[config.mk]
export PLATFORM = ihp-sg13g2
export DESIGN_NAME = mem_access_unit_flat
export DESIGN_NICKNAME = d
export VERILOG_FILES = /design/src/rtl/mem_access_unit_if.sv /design/src/rtl/mem_access_unit.sv /design/src/flat_wrapper.sv
export SDC_FILE = /design/constraint.sdc
export NUM_CORES = 1
export LEC_CHECK = 0
export BUFFER_PORTS_ARGS = -buffer_cell sg13g2_buf_2
export CAP_MARGIN = 30
export CORE_ASPECT_RATIO = 0.7
export CORE_UTILIZATION = 45
export DETAILED_ROUTE_END_ITERATION = 7
export GPL_TIMING_DRIVEN = 0
export PLACE_DENSITY = 0.83
export SLEW_MARGIN = 20
export SYNTH_ARGS = -nofsm -noshare
export SYNTH_HDL_FRONTEND = slang
export SYNTH_SLANG_ARGS = --single-unit
[constraint.sdc]
create_clock -name clk -period 1.5 [get_ports clk]
set_input_delay 0.225 -clock clk [delete_from_list [all_inputs] [get_ports clk]]
set_output_delay 0.225 -clock clk [all_outputs]
set_load 0.01 [all_outputs]
[src/rtl/mem_access_unit_if.sv]
// Data-memory req/ack bus between the MEM-stage access unit (master) and data memory (slave).
interface mem_access_unit_if #(
  parameter int DATA_W = 32
);
  logic              mem_req;
  logic              mem_we;
  logic [DATA_W-1:0] mem_addr;
  logic [3:0]        mem_be;
  logic [DATA_W-1:0] mem_wdata;
  logic              mem_ack;
  logic [DATA_W-1:0] mem_rdata;

  modport master (
    output mem_req, mem_we, mem_addr, mem_be, mem_wdata,
    input  mem_ack, mem_rdata
  );

  modport slave (
    input  mem_req, mem_we, mem_addr, mem_be, mem_wdata,
    output mem_ack, mem_rdata
  );
endinterface

[src/rtl/mem_access_unit.sv]
// MEM-stage data-memory access controller: req/ack bus sequencing, byte lanes, load extension, pipeline hold.
// Optional MEM_ALIGN_CHECK_EN: flag misaligned half/word accesses instead of masking the low address bits.
module mem_access_unit #(
  parameter int DATA_W = 32,
  parameter int OPC_W  = 6
) (
  input  logic              clk,
  input  logic              rst,
  input  logic [DATA_W-1:0] addr_MEM,
  input  logic [DATA_W-1:0] rdata_2_MEM,
  input  logic              ReadMem_MEM,
  input  logic              WriteMem_MEM,
  input  logic              MemOrAlu_MEM,
  input  logic              WriteReg_MEM,
  input  logic [OPC_W-1:0]  opcode_MEM,
  input  logic [4:0]        target_MEM,
  mem_access_unit_if.master bus,
  output logic              stall_req,
  output logic [DATA_W-1:0] result_WB,
  output logic [4:0]        target_WB,
  output logic              WriteReg_WB,
  output logic              addr_err
);

  localparam logic [OPC_W-1:0] OP_LB  = OPC_W'(6'h20);
  localparam logic [OPC_W-1:0] OP_LH  = OPC_W'(6'h21);
  localparam logic [OPC_W-1:0] OP_LBU = OPC_W'(6'h24);
  localparam logic [OPC_W-1:0] OP_LHU = OPC_W'(6'h25);
  localparam logic [OPC_W-1:0] OP_SB  = OPC_W'(6'h28);
  localparam logic [OPC_W-1:0] OP_SH  = OPC_W'(6'h29);

  typedef enum logic [1:0] {IDLE, REQ, DONE} state_t;

  state_t            state, state_nxt;
  logic [DATA_W-1:0] rdata_q;
  logic              mem_op;
  logic              is_write;
  logic [3:0]        store_be;
  logic [DATA_W-1:0] store_data;
  logic [7:0]        byte_sel;
  logic [15:0]       half_sel;
  logic [DATA_W-1:0] load_data;

  assign mem_op   = ReadMem_MEM | WriteMem_MEM;
  // Read wins when both controls are set.
  assign is_write = WriteMem_MEM & ~ReadMem_MEM;

`ifdef MEM_ALIGN_CHECK_EN
  localparam logic [OPC_W-1:0] OP_LW = OPC_W'(6'h23);
  localparam logic [OPC_W-1:0] OP_SW = OPC_W'(6'h2B);

  logic misaligned;

  always_comb begin
    misaligned = 1'b0;
    case (opcode_MEM)
      OP_LH, OP_LHU, OP_SH: misaligned = addr_MEM[0];
      OP_LW, OP_SW:         misaligned = |addr_MEM[1:0];
      default:              misaligned = 1'b0;
    endcase
  end

  assign addr_err = rst & (state == IDLE) & mem_op & misaligned;
`else
  assign addr_err = 1'b0;
`endif

  always_ff @(posedge clk or negedge rst) begin
    if (!rst) begin
      state   <= IDLE;
      rdata_q <= '0;
    end else begin
      state <= state_nxt;
      if (state == REQ && bus.mem_ack) rdata_q <= bus.mem_rdata;
    end
  end

  always_comb begin
    state_nxt = state;
    case (state)
      IDLE:    if (mem_op && !addr_err) state_nxt = REQ;
      REQ:     if (bus.mem_ack) state_nxt = DONE;
      DONE:    state_nxt = IDLE;
      default: state_nxt = IDLE;
    endcase
  end

  always_comb begin
    store_be   = 4'b1111;
    store_data = rdata_2_MEM;
    case (opcode_MEM)
      OP_SB: begin
        store_be   = 4'b0001 << addr_MEM[1:0];
        store_data = {(DATA_W/8){rdata_2_MEM[7:0]}};
      end
      OP_SH: begin
        store_be   = addr_MEM[1] ? 4'b1100 : 4'b0011;
        store_data = {(DATA_W/16){rdata_2_MEM[15:0]}};
      end
      default: ;
    endcase
  end

  // Bus fields follow the EX/MEM inputs directly; the stall keeps them frozen until ack.
  assign bus.mem_req   = (state == REQ);
  assign bus.mem_we    = (state == REQ) & is_write;
  assign bus.mem_be    = (state == REQ) ? (is_write ? store_be : 4'b1111) : 4'b0000;
  assign bus.mem_addr  = {addr_MEM[DATA_W-1:2], 2'b00};
  assign bus.mem_wdata = store_data;

  always_comb begin
    byte_sel = rdata_q[{addr_MEM[1:0], 3'b000} +: 8];
    half_sel = rdata_q[{addr_MEM[1], 4'b0000} +: 16];
    case (opcode_MEM)
      OP_LB:   load_data = {{(DATA_W-8){byte_sel[7]}}, byte_sel};
      OP_LBU:  load_data = {{(DATA_W-8){1'b0}}, byte_sel};
      OP_LH:   load_data = {{(DATA_W-16){half_sel[15]}}, half_sel};
      OP_LHU:  load_data = {{(DATA_W-16){1'b0}}, half_sel};
      default: load_data = rdata_q;
    endcase
  end

  // Gated by rst so the hold drops the instant reset is asserted, even with a memory op still presented.
  assign stall_req   = rst & (((state == IDLE) & mem_op & ~addr_err) | (state == REQ));
  assign result_WB   = MemOrAlu_MEM ? (addr_err ? '0 : load_data) : addr_MEM;
  assign target_WB   = target_MEM;
  assign WriteReg_WB = WriteReg_MEM & ~addr_err;

endmodule

[src/flat_wrapper.sv]
// flat-port wrapper written by rule: the top's interface ports become plain ports
module mem_access_unit_flat 
#(
  parameter int DATA_W = 32,
  parameter int OPC_W  = 6
)
  (clk, rst, addr_MEM, rdata_2_MEM, ReadMem_MEM, WriteMem_MEM, MemOrAlu_MEM, WriteReg_MEM, opcode_MEM, target_MEM, stall_req, result_WB, target_WB, WriteReg_WB, addr_err, bus_mem_req, bus_mem_we, bus_mem_addr, bus_mem_be, bus_mem_wdata, bus_mem_ack, bus_mem_rdata);
  mem_access_unit_if #(.DATA_W(DATA_W)) bus_i ();
  input  logic clk;
  input  logic rst;
  input  logic [DATA_W-1:0] addr_MEM;
  input  logic [DATA_W-1:0] rdata_2_MEM;
  input  logic ReadMem_MEM;
  input  logic WriteMem_MEM;
  input  logic MemOrAlu_MEM;
  input  logic WriteReg_MEM;
  input  logic [OPC_W-1:0] opcode_MEM;
  input  logic [4:0] target_MEM;
  output logic stall_req;
  output logic [DATA_W-1:0] result_WB;
  output logic [4:0] target_WB;
  output logic WriteReg_WB;
  output logic addr_err;
  output wire logic [$bits(bus_i.mem_req)-1:0] bus_mem_req;
  output wire logic [$bits(bus_i.mem_we)-1:0] bus_mem_we;
  output wire logic [$bits(bus_i.mem_addr)-1:0] bus_mem_addr;
  output wire logic [$bits(bus_i.mem_be)-1:0] bus_mem_be;
  output wire logic [$bits(bus_i.mem_wdata)-1:0] bus_mem_wdata;
  input wire logic [$bits(bus_i.mem_ack)-1:0] bus_mem_ack;
  input wire logic [$bits(bus_i.mem_rdata)-1:0] bus_mem_rdata;
  assign bus_mem_req = bus_i.mem_req;
  assign bus_mem_we = bus_i.mem_we;
  assign bus_mem_addr = bus_i.mem_addr;
  assign bus_mem_be = bus_i.mem_be;
  assign bus_mem_wdata = bus_i.mem_wdata;
  assign bus_i.mem_ack = bus_mem_ack;
  assign bus_i.mem_rdata = bus_mem_rdata;
  mem_access_unit #(.DATA_W(DATA_W), .OPC_W(OPC_W)) u_core (.clk(clk), .rst(rst), .addr_MEM(addr_MEM), .rdata_2_MEM(rdata_2_MEM), .ReadMem_MEM(ReadMem_MEM), .WriteMem_MEM(WriteMem_MEM), .MemOrAlu_MEM(MemOrAlu_MEM), .WriteReg_MEM(WriteReg_MEM), .opcode_MEM(opcode_MEM), .target_MEM(target_MEM), .bus(bus_i), .stall_req(stall_req), .result_WB(result_WB), .target_WB(target_WB), .WriteReg_WB(WriteReg_WB), .addr_err(addr_err));
endmodule
# ---- Yosys cells after proc, flatten, opt, wreduce, memory -nomap -nowiden
# Cells that the tools add are included.
dict set report word_totals {
  elab_cells 34
  out_inout_bits 110
  ff_bits 34
  in_bits 114
}
dict set report classes {
  n_eq_ne 9
  shift 3
  n_mux 10
  bitwise 7
  reduce_logical 3
}
# cell n
set ops {}
lappend ops {{32-bit case mux with 4 select lines} 1}
lappend ops {{32-bit case mux with 2 select lines} 1}
lappend ops {{6-bit == test (second input constant)} 6}
lappend ops {{32-bit two-way mux} 1}
lappend ops {{32-bit by 6-bit variable part select with 16-bit output} 1}
lappend ops {{32-bit by 6-bit variable part select with 8-bit output} 1}
lappend ops {{4-bit two-way mux} 3}
lappend ops {{4-bit case mux with 2 select lines} 1}
lappend ops {{1-bit bitwise AND} 4}
lappend ops {{2-bit two-way mux} 2}
lappend ops {{2-bit by 1-bit != test with 1-bit output (second input constant)} 2}
lappend ops {{2-bit case mux with 2 select lines} 1}
lappend ops {{1-bit by 2-bit << shifter with 4-bit output (first input constant)} 1}
lappend ops {{2-bit by 1-bit == test with 1-bit output (second input constant)} 1}
lappend ops {{2-bit zero test} 1}
lappend ops {{1-bit bitwise OR} 2}
lappend ops {{2-bit AND reduction} 1}
lappend ops {{1-bit logical AND} 1}
lappend ops {{1-bit NOT} 1}

# ---- Longest topological paths before layout
# Gate-level depths: netlist (run 1).
dict set report depth {
  depth_word 4
  mapped_depth 8
  ltp_nobuf 5
}

# ---- Worst setup path before layout (run 1)
# Ideal clock, no wire load.
dict set report synth_timing {
  path_type {input to output}
  start {input opcode_MEM[4]}
  end {output bus_mem_wdata[10]}
  cell_stages 5
  t_arrival_ps 1088
  t_required_ps 1275
  path_buffers 0
  slack_ps 187
  path_cell_list {nand2b_1 nor4_2 inv_1 nor2_2 mux2_1}
}
dict set report synth_between {
  elab_chain_cells 2
  word_cells_on_any_way 3
  classes_between {eq/ne: 2; mux: 1}
}
# item line
set synth_rtl {}
lappend synth_rtl {{from (decl)} flat_wrapper.sv:17} ;# input logic [OPC_W-1:0] opcode_MEM;
lappend synth_rtl {{6-bit == test} mem_access_unit.sv:91} ;# case (opcode_MEM)
lappend synth_rtl {{32-bit case mux with 2 select lines (*)} mem_access_unit.sv:91}
lappend synth_rtl {{to (decl)} flat_wrapper.sv:28} ;# output wire logic [$bits(bus_i.mem_wdata)-1:0] bus_mem_wdata;
# Every way passes the cells marked *; elsewhere a longest branch is shown, timed or not.

# ---- Worst setup path in the final report (run 1)
dict set report layout_timing {
  start {register u_core.rdata_q[15]}
  end {output result_WB[17]}
}
dict set report layout_between {
  elab_chain_cells 3
  word_cells_on_any_way 4
  classes_between {shift: 2; mux: 2}
}
# item line
set layout_rtl {}
lappend layout_rtl {{from (decl)} mem_access_unit.sv:35} ;# logic [DATA_W-1:0] rdata_q;
lappend layout_rtl {{from (signal assigned)} mem_access_unit.sv:74} ;# if (state == REQ && bus.mem_ack) rdata_q <= bus.mem_rdata;
lappend layout_rtl {{32-bit by 6-bit variable part select with 16-bit output or 32-bit by 6-bit variable part select with 8-bit output (tied branches)} {mem_access_unit.sv:113, mem_access_unit.sv:112}}
lappend layout_rtl {{32-bit case mux with 4 select lines (*)} mem_access_unit.sv:114} ;# case (opcode_MEM)
lappend layout_rtl {{32-bit two-way mux (*)} mem_access_unit.sv:125} ;# assign result_WB = MemOrAlu_MEM ? (addr_err ? '0 : load_data) : addr_MEM;
lappend layout_rtl {{to (decl)} flat_wrapper.sv:20} ;# output logic [DATA_W-1:0] result_WB;
# Marked as above.

==> metrics, run 1 <==
status=completed; RSZ-0062 raised after global routing=true; GRT Util Overall=12.1%; die area=20,200 µm²; Synth Instances=391; H-tree levels=3; Final min period=1.48 ns; Yosys reg bits=34; CTS Root Cell=buf_4; maximum vdd drop=6970 µV; crit-path cells=mux2_1 -> nor2b_2 -> a21oi_1 -> or3_1 -> buf_8 -> buf_1 -> o21ai_1 -> buf_2; Remaining DRCs=0; IO Pins=224; family with the most delay on the worst path=buffers and inverters; DIE HEIGHT=124 µm; antenna violations before repair=0; Static Leakage=265 nW; Worst Tran Pin Value=0.276 ns; Peak Freq=674 MHz; clock skew=0.00810 ns; Synth Area per Inst=13.1 µm²; most common cell in the netlist=buf_1; first-pass GRT wire length=27.1 mm; relative slew slack=89.0%; final hold viol count=0; crit-path max FO=6; final wirelength=19.8 mm; Clk pin slew, worst setup/hold paths=0.05 ns; Seq/Total Area, Yosys=32.4%; cell taking the most area after synthesis=dfrbpq_1; final instance area=7840 µm²; total placed instance area=7280 µm²; Post-synth top cells=buf_1 (69), a21oi_1 (52), mux2_1 (50), nor2_1 (41), dfrbpq_1 (34); Avg WL per Cell=29.7 µm; Crit-path slowest cell=dfrbpq_2; CTS tree=done; Hold WC Path Type=primary input to flip-flop; YS warnings=1; Initial Util=46.5%; IO Port Bufs=211; DRT iter0 DRCs=451; required time worst endpoint=1.27 ns; Switching Fraction=29.6%; GRT overflow=0; Final setup viols=0; share of cells above drive strength 1=39.9%; combinational fraction of design power=35.7%; Int Power=0.00278 W; peak per-stage delay on the critical path=0.20 ns; # hold bufs at CTS=0; cells taking the most area after synthesis=dfrbpq_1 (32%), mux2_1 (18%), buf_1 (9.7%), a21oi_1 (9.2%), nor2_1 (5.8%); Pwr Density=503 nW/µm²; net switching power=0.00117 W; via count=3,893; R2R depth=6; Mapped Area=5140 µm²; Detailed Place HPWL=16.1 mm; Max Slew Vio Count=0; sequential share of power=52.3%; pin count of the biggest net entering global routing=9; Crit. path cell count=8; clock tree buffer depth=2; vias per cell=5.84; global placer's final weighted congestion=0.606; Worst Setup Path Type=flip-flop to primary output; post-synth cell types=26; Core Area=11,100 µm²; post-synth top area share=32.4%; pins over their fanout limit=0; layout net count=777; fin crit share=98.8%; max_cap viols=0; remaining antenna violation count=0; Total Power=0.00395 W; Bufs and invs on worst path=3; Well Taps=0; Critical Path Sink Type=primary output; WP data arrival=1.26 ns; Antenna diodes=0; Clock Latency Late Sink=0.23 ns; CTS Buf Count=9; CTS Sinks=34; vias in the first global route=3,724; floorplan row count=23; CP Launch Type=flip-flop; Layout area overhead=52.6%; Hold Path Stages=2; DR pass1 iterations=5; clock power share=12.0%; Synth Flop Type=dfrbpq_1; width of the die=163 µm
[final cells by class]
cell class,count,area (µm²)
plain buffers,68,537
repair buffers,263,2450
flip-flops and latches,34,1670
tie cells,3,21.8
clock buffers,9,131
clock inverters,6,32.7
inverters,14,78.0
fillers,526,3220
multi-input cells,270,2920
[kinds of logic after synthesis]
logic type / synth area share, %
other cells: 0.141
buf+inv: 12.0
compound gates: 17.3
mux: 17.7
simple gates: 20.5
flops: 32.4
[layer usage]
layer | track usage (%) | wire length [µm] | up-vias
Metal5 | 0 | 76 | -
Metal4 | 0.270 | 1310 | 11
Metal3 | 19.6 | 8480 | 246
Metal2 | 29.6 | 9910 | 1773
Metal1 | - | - | 1863
[worst reg2reg max path, delay by kind of cell (launching register included)]
family	cells	stage delay (ns)
mux	1	0.20
buf+inv	3	0.50
flops	1	0.21
simple gates	2	0.36
[placed cells by master, fill, tap and decap left out, drive strengths merged, types with 10 or more instances in the layout]
cell type	netlist	layout
a21oi	52	52
buf	72	340
inv	14	20
dfrbpq	34	34
nor3	10	10
nand2	29	29
a22oi	13	13
nor2	42	42
o21ai	29	29
nor2b	11	11
mux2	50	50
[power by group through the flow]
| stage | Combinational, W | Clock [W] | Sequential [W] |
|---|---|---|---|
| 5_1_grt | 0.00151 | 0.000508 | 0.00210 |
| 4_1_cts | 0.00133 | 0.000471 | 0.00205 |
| 6_report | 0.00141 | 0.000474 | 0.00206 |
| 3_5_place_dp | 0.00130 | 0 | 0.00206 |
| 2_1_floorplan | 0.000767 | 0 | 0.00195 |
| 3_3_place_gp | 0.00123 | 0 | 0.00205 |
[path summary, 6_finish.rpt]
kind                               startpoint                 end  slack [ns]
max in group asynchronous                 rst   u_core.rdata_q[2]        0.74
min reg2reg                   u_core.state[1]     u_core.state[0]        0.28
min                         bus_mem_rdata[30]  u_core.rdata_q[30]        0.18
max reg2reg                   u_core.state[0]  u_core.rdata_q[29]        0.11
min in group asynchronous                 rst   u_core.rdata_q[7]        0.20
max                        u_core.rdata_q[15]       result_WB[17]        0.02
[registers in the layout (all words and copies together), names as in the netlist]
signal          flops
u_core.rdata_q     32
u_core.state        2
[through the flow]
step           util (%)  std cells  hold WS (ns)  setup slack, ns  TNS (ns)
6_report           70.9        667         0.183           0.0173         0
5_1_grt            70.9        667         0.169          -0.0563    -0.418
4_1_cts            69.0        660         0.181          -0.0147   -0.0147
3_5_place_dp       65.8        633         0.268           -0.289     -7.91
3_3_place_gp       63.9        604         0.251           -0.126     -2.86
2_1_floorplan         -        393         0.245            0.187         0
[timing repair]
action | 4_1_cts | 5_1_grt
setup endpoints to repair | 52 | 49
resized for setup | 30 | 28
setup buffers | 12 | 11
cloned | 0 | 0
pin swaps | 3 | 7
(Power assumes the default switching activity.)
==> inputs of run 2 (changes only) <==
--- a/config.mk
+++ b/config.mk
@@ -8,10 +8,10 @@
 export BUFFER_PORTS_ARGS = -buffer_cell sg13g2_buf_2
 export CAP_MARGIN = 30
 export CORE_ASPECT_RATIO = 0.7
-export CORE_UTILIZATION = 45
+export CORE_UTILIZATION = 40
 export DETAILED_ROUTE_END_ITERATION = 7
 export GPL_TIMING_DRIVEN = 0
-export PLACE_DENSITY = 0.83
+export PLACE_DENSITY = 0.77
 export SLEW_MARGIN = 20
 export SYNTH_ARGS = -nofsm -noshare
 export SYNTH_HDL_FRONTEND = slang
==> constraint.sdc (replaced) <==
create_clock -name clk -period 1.3 [get_ports clk]
set_input_delay 0.195 -clock clk [delete_from_list [all_inputs] [get_ports clk]]
set_output_delay 0.195 -clock clk [all_outputs]
set_load 0.01 [all_outputs]
==> metrics, run 2 (same netlist as run 1, synthesis figures left out) <==
family with the most delay on the worst path=buffers and inverters; Detailed Place HPWL=16.2 mm (+0.82%); Total Power=0.00466 W (+18%); relative slew slack=89.7% (+0.75 points); R2R setup slack=0.10 ns (about the same); Clk pin slew, worst setup/hold paths=0.05 ns (about the same); Metal4 routed WL=1.12 mm (-15%); vias per cell=5.65 (-3.1%); remaining antenna violation count=0 (unchanged); Worst Tran Pin Value=0.257 ns (-0.0188 ns); final instance area=8330 µm² (+6.2%); fin crit share=112%; pins over their fanout limit=0 (unchanged); Worst Setup Path Type=flip-flop to primary output; global placer's final weighted congestion=0.588 (-2.9%); max reg flops=32 (unchanged); WP data arrival=1.26 ns (about the same); commonest non-fill, non-tap cell in the layout=buf_2; Final setup viols=30 (+30); most frequent cells in the layout=buf_2 (229), buf_1 (87), mux2_1 (49); Antenna diodes=0 (unchanged); crit-path cells=mux2_1 -> nor2b_2 -> a21oi_2 -> or3_1 -> buf_8 -> buf_16 -> buf_16 -> o21ai_1 -> buf_2; DRT iter0 DRCs=364 (-19%); post-place setup slack=-0.487 ns (-0.197 ns); crit-path most repeated cell=buf_16; Peak Freq=686 MHz; Hold Startpoint=bus_mem_rdata[24]; maximum vdd drop=12,800 µV (+83%); vias in the first global route=3,867 (+3.8%); Initial Util=42.0% (-4.5 points); CTS Sinks=34 (unchanged); CP Launch Type=flip-flop; Layout area overhead=62.1%; CTS tree=done; Metal3 WL post-DR=8.85 mm (+4.3%); Bufs and invs on worst path=4 (+1); Well Taps=0 (unchanged); biggest regs=u_core.rdata_q x32, u_core.state x2; floorplan row count=24 (+4.3%); CTS Root Cell=buf_4; DR pass1 iterations=5 (unchanged); first-pass GRT wire length=29.0 mm (+7.0%); Metal2 Wirelength=10.4 mm (+5.3%); IO Pins=224 (unchanged); setup tns final=-3.08 ns (-3.08 ns); peak per-stage delay on the critical path=0.19 ns (about the same); Core Area=12,200 µm² (+11%); Pwr Density=559 nW/µm² (+11%); total placed instance area=7260 µm² (-0.20%); Biggest register=u_core.rdata_q; failing checks=setup timing; Static Leakage=319 nW (+20%); RSZ-0062 raised after global routing=true; R2R depth=6 (unchanged); worst r2r src=u_core.state[1]; required time worst endpoint=1.11 ns (-0.16 ns); crit-path max FO=8 (+2); Avg WL per Cell=30.1 µm (+1.5%); clock tree buffer depth=2 (unchanged); layout net count=790 (+1.7%); Final min period=1.46 ns; IO Port Bufs=211 (unchanged); Crit-path slowest cell=dfrbpq_2; final wirelength=20.5 mm (+3.5%); Max Slew Vio Count=0 (unchanged); GRT Util Overall=11.9% (-0.19 points); DIE HEIGHT=130 µm (+4.4%); Hold Path Stages=2 (unchanged); antenna violations before repair=0 (unchanged); Worst Hold Endpoint=u_core.rdata_q[24]; fill count=588 (+12%); Hold WC Path Type=primary input to flip-flop; CTS Buf Count=9 (unchanged); Critical Path Sink Type=primary output; status=finished with violations; share of cells above drive strength 1=45.0% (+5.1 points); die area=22,100 µm² (+9.3%); Clock Latency Late Sink=0.24 ns (about the same); Final WS setup=-0.157 ns (-0.174 ns); Hold WS=0.147 ns (-0.0363 ns); via count=3,844 (-1.3%); Remaining DRCs=0 (unchanged); GRT overflow=0 (unchanged); max_cap viols=0 (unchanged); H-tree levels=3 (unchanged); final hold viol count=0 (unchanged); width of the die=170 µm (+4.8%); Reg-to-Reg End=u_core.rdata_q[29]; pin count of the biggest net entering global routing=11 (+2); clock skew=0.00423 ns (-0.00387 ns)
run 2: cell types whose count changed in the layout (fill, tap and decap cells not counted), sizes merged:
cell  previous run  this run
buf            340       353
run 2: worst max path at each step:
stage / start / to / depth (start not counted)
after floorplan: opcode_MEM[4] / bus_mem_wdata[10] / 5
after global placement: opcode_MEM[4] / bus_mem_wdata[11] / 7
after detailed placement: opcode_MEM[4] / result_WB[30] / 10
after CTS: u_core.rdata_q[15] / result_WB[30] / 9
after global routing: u_core.rdata_q[31] / result_WB[23] / 9
final: u_core.rdata_q[15] / result_WB[30] / 9
run 2: stage by stage:
step           instances  util [%]
2_1_floorplan        393         -
3_3_place_gp         604      57.8
3_5_place_dp         631      59.4
4_1_cts              676      66.8
5_1_grt              680      68.1
6_report             680      68.1
run 2: per-layer routing:
metal	GRT usage [%]	up-vias	part of all wire, %
Metal4	0.401	11	5.5
Metal2	29.4	1764	51
Metal3	18.9	181	43
Metal1	-	1888	-
Metal5	0	-	0.33
run 2: final cells by class:
cell class              count  area, µm²  share of cell area (%)
flip-flops and latches     34       1670                    20.1
inverters                  14       79.8                   0.958
plain buffers              71        650                    7.80
clock buffers               9        131                    1.57
clock inverters             6       32.7                   0.392
tie cells                   3       21.8                   0.261
multi-input cells         270       3010                    36.2
repair buffers            273       2730                    32.8
run 2: what timing repair did:
item                                    CTS  global route
endpoints found under the hold margin     0             0
hold buffers                              0             0
resized for setup                        88            23
endpoints found under the setup margin   83            81
setup buffers                            33             4
pin swaps                                34            16
run 2: worst reg2reg max path: stages (launching register included):
cell      delay (ns)
dfrbpq_1        0.19
nand2b_2        0.16
inv_1           0.10
nand2_2         0.13
buf_1           0.16
buf_2           0.19
mux2_1          0.16
run 2: where the power goes:
| part | switching (W) | internal (W) | total, W |
|---|---|---|---|
| Sequential | 0.000308 | 0.00207 | 0.00238 |
| Clock | 0.000279 | 0.000267 | 0.000546 |
| Combinational | 0.000799 | 0.000929 | 0.00173 |
| Total | 0.00139 | 0.00327 | 0.00466 |
==> inputs of run 3 (changes only) <==
--- a/config.mk
+++ b/config.mk
@@ -7,11 +7,13 @@
 export LEC_CHECK = 0
 export BUFFER_PORTS_ARGS = -buffer_cell sg13g2_buf_2
 export CAP_MARGIN = 30
+export CELL_PAD_IN_SITES_DETAIL_PLACEMENT = 1
+export CELL_PAD_IN_SITES_GLOBAL_PLACEMENT = 1
 export CORE_ASPECT_RATIO = 0.7
-export CORE_UTILIZATION = 40
+export CORE_UTILIZATION = 28
 export DETAILED_ROUTE_END_ITERATION = 7
 export GPL_TIMING_DRIVEN = 0
-export PLACE_DENSITY = 0.77
+export PLACE_DENSITY = 0.78
 export SLEW_MARGIN = 20
 export SYNTH_ARGS = -nofsm -noshare
 export SYNTH_HDL_FRONTEND = slang
==> metrics, run 3 (same netlist as run 1, synthesis figures left out) <==
Final setup viols=45 (+50%); via count=3,862 (+0.47%); share of cells above drive strength 1=46.9% (+1.9 points); final wirelength=23.4 mm (+14%); pin count of the biggest net entering global routing=9 (-2); fill count=1,332 (+130%); Initial Util=29.1% (-13 points); CTS tree=done; Reg-to-Reg End=u_core.rdata_q[6]; final cell count without fillers=689 (+1.3%); layout net count=799 (+1.1%); sequential cell area=1670 µm² (unchanged); clock tree buffer depth=2 (unchanged); WP data arrival=1.23 ns (-0.03 ns); Clk pin slew, worst setup/hold paths=0.03 ns (-0.02 ns); Well Taps=0 (unchanged); GRT Util Overall=10.3% (-1.6 points); Hold Path Stages=2 (unchanged); placed cell count=633 (+0.32%); Biggest register=u_core.rdata_q; R2R setup slack=0.10 ns (about the same); clock skew=0.00423 ns (-0.00000252 ns); relative slew slack=89.4% (-0.38 points); H-tree levels=3 (unchanged); CTS Sinks=34 (unchanged); Max Slew Vio Count=0 (unchanged); vias in the first global route=4,066 (+5.1%); remaining antenna violation count=0 (unchanged); IO Pins=224 (unchanged); status=finished with violations; floorplan row count=29 (+21%); maximum vdd drop=10,800 µV (-15%); Static Leakage=554 nW (+74%); DR pass1 iterations=4 (-1); biggest regs=u_core.rdata_q x32, u_core.state x2; RSZ-0062 raised after global routing=true; global placer's final weighted congestion=0.572 (-2.8%); # hold bufs at CTS=0 (unchanged); most frequent cells in the layout=buf_2 (237), buf_1 (82), mux2_1 (50); CTS Root Cell=buf_8; Antenna diodes=0 (unchanged); Total Power=0.00508 W (+9.0%); Hold Startpoint=bus_mem_rdata[19]; GRT overflow=0 (unchanged); width of the die=197 µm (+16%); post-layout util=48.9% (-19 points); DIE HEIGHT=148 µm (+14%); first-pass GRT wire length=33.1 mm (+14%); max reg flops=32 (unchanged); Detailed Place HPWL=18.5 mm (+14%); Final WS setup=-0.123 ns (+0.0337 ns); pins over their fanout limit=0 (unchanged); worst r2r src=u_core.state[1]; multi-input logic area=3040 µm² (+0.84%); DRT iter0 DRCs=210 (-42%); final hold viol count=0 (unchanged); Remaining DRCs=0 (unchanged); antenna violations before repair=0 (unchanged); CP Launch Type=flip-flop; Worst Setup Path Type=flip-flop to primary output; final instance area=8650 µm² (+3.9%); required time worst endpoint=1.11 ns (about the same); CTS Buf Count=9 (unchanged); Worst Tran Pin Value=0.267 ns (+0.00959 ns); failing checks=setup timing; commonest non-fill, non-tap cell in the layout=buf_2; total placed instance area=7280 µm² (+0.20%); max_cap viols=0 (unchanged); Pwr Density=587 nW/µm² (+5.0%); Final min period=1.42 ns (-0.0337 ns); Hold WC Path Type=primary input to flip-flop; R2R depth=6 (unchanged); fin crit share=109% (-2.6 points); Worst Hold Endpoint=u_core.rdata_q[19]; Avg WL per Cell=34.0 µm (+13%); Peak Freq=703 MHz (+2.4%); die area=29,200 µm² (+32%); IO Port Bufs=211 (unchanged); Core Area=17,700 µm² (+44%); Hold WS=0.209 ns (+0.0626 ns); crit-path max FO=8 (unchanged); Clock Latency Late Sink=0.18 ns (-0.06 ns); Layout area overhead=68.4%; vias per cell=5.61 (-0.84%); Critical Path Sink Type=primary output
-- run 3: cell count changes in the layout (fill, tap and decap cells not counted), sizes merged --
cell  delta
buf      +9
-- run 3: how the worst max path moves through the flow --
stage | slack (ns) | to | startpoint | cells after the start
after detailed placement | -0.50 | result_WB[29] | opcode_MEM[4] | 10
after floorplan | 0.05 | bus_mem_wdata[10] | opcode_MEM[4] | 5
after global placement | -0.40 | bus_mem_wdata[10] | opcode_MEM[4] | 7
after global routing | -0.20 | result_WB[24] | u_core.rdata_q[15] | 9
after CTS | -0.07 | bus_mem_wdata[8] | opcode_MEM[4] | 9
final | -0.12 | result_WB[24] | u_core.rdata_q[7] | 9
-- run 3: metal layers --
metal   vias to the layer above  global-route usage [%]  routed length (µm)
Metal4                        0                       0                 637
Metal5                        -                       0                   0
Metal3                      117                    16.7               10300
Metal1                     1912                       -                   -
Metal2                     1833                    25.6               12500
-- run 3: power by group --
| part | total (W) | switching (W) | internal [W] |
|---|---|---|---|
| Combinational | 0.00183 | 0.000861 | 0.000964 |
| Clock | 0.000863 | 0.000341 | 0.000522 |
| Sequential | 0.00239 | 0.000310 | 0.00208 |
-- run 3: what timing repair did --
action,in CTS,in global routing
gates cloned,0,0
setup buffers,35,16
pin swaps,25,21
endpoints found under the setup margin,85,84
resized for setup,94,52
-- run 3: cell type report --
cell class                 instances  share of cell area [%]
tie                                3                   0.252
buffer                            69                    7.30
inverter                          14                   0.902
clock buffer                       9                    2.45
sequential                        34                    19.3
multi-input combinational        270                    35.1
timing repair buffer             284                    34.3
clock inverter                     6                   0.377
-- run 3: stage by stage --
stage	TNS [ns]	setup slack, ns
4_1_cts	-1.54	-0.0651
5_1_grt	-6.61	-0.195
2_1_floorplan	0	0.0474
3_5_place_dp	-20.74	-0.499
3_3_place_gp	-14.89	-0.403
6_report	-2.81	-0.123
-- run 3: worst max-delay path, stage by stage, from the launching register on --
cell      delay [ns]
dfrbpq_2        0.19
mux2_1          0.12
buf_1           0.09
a21oi_1         0.08
or3_1           0.17
buf_8           0.09
buf_16          0.07
buf_16          0.07
o21ai_1         0.05
buf_2           0.12
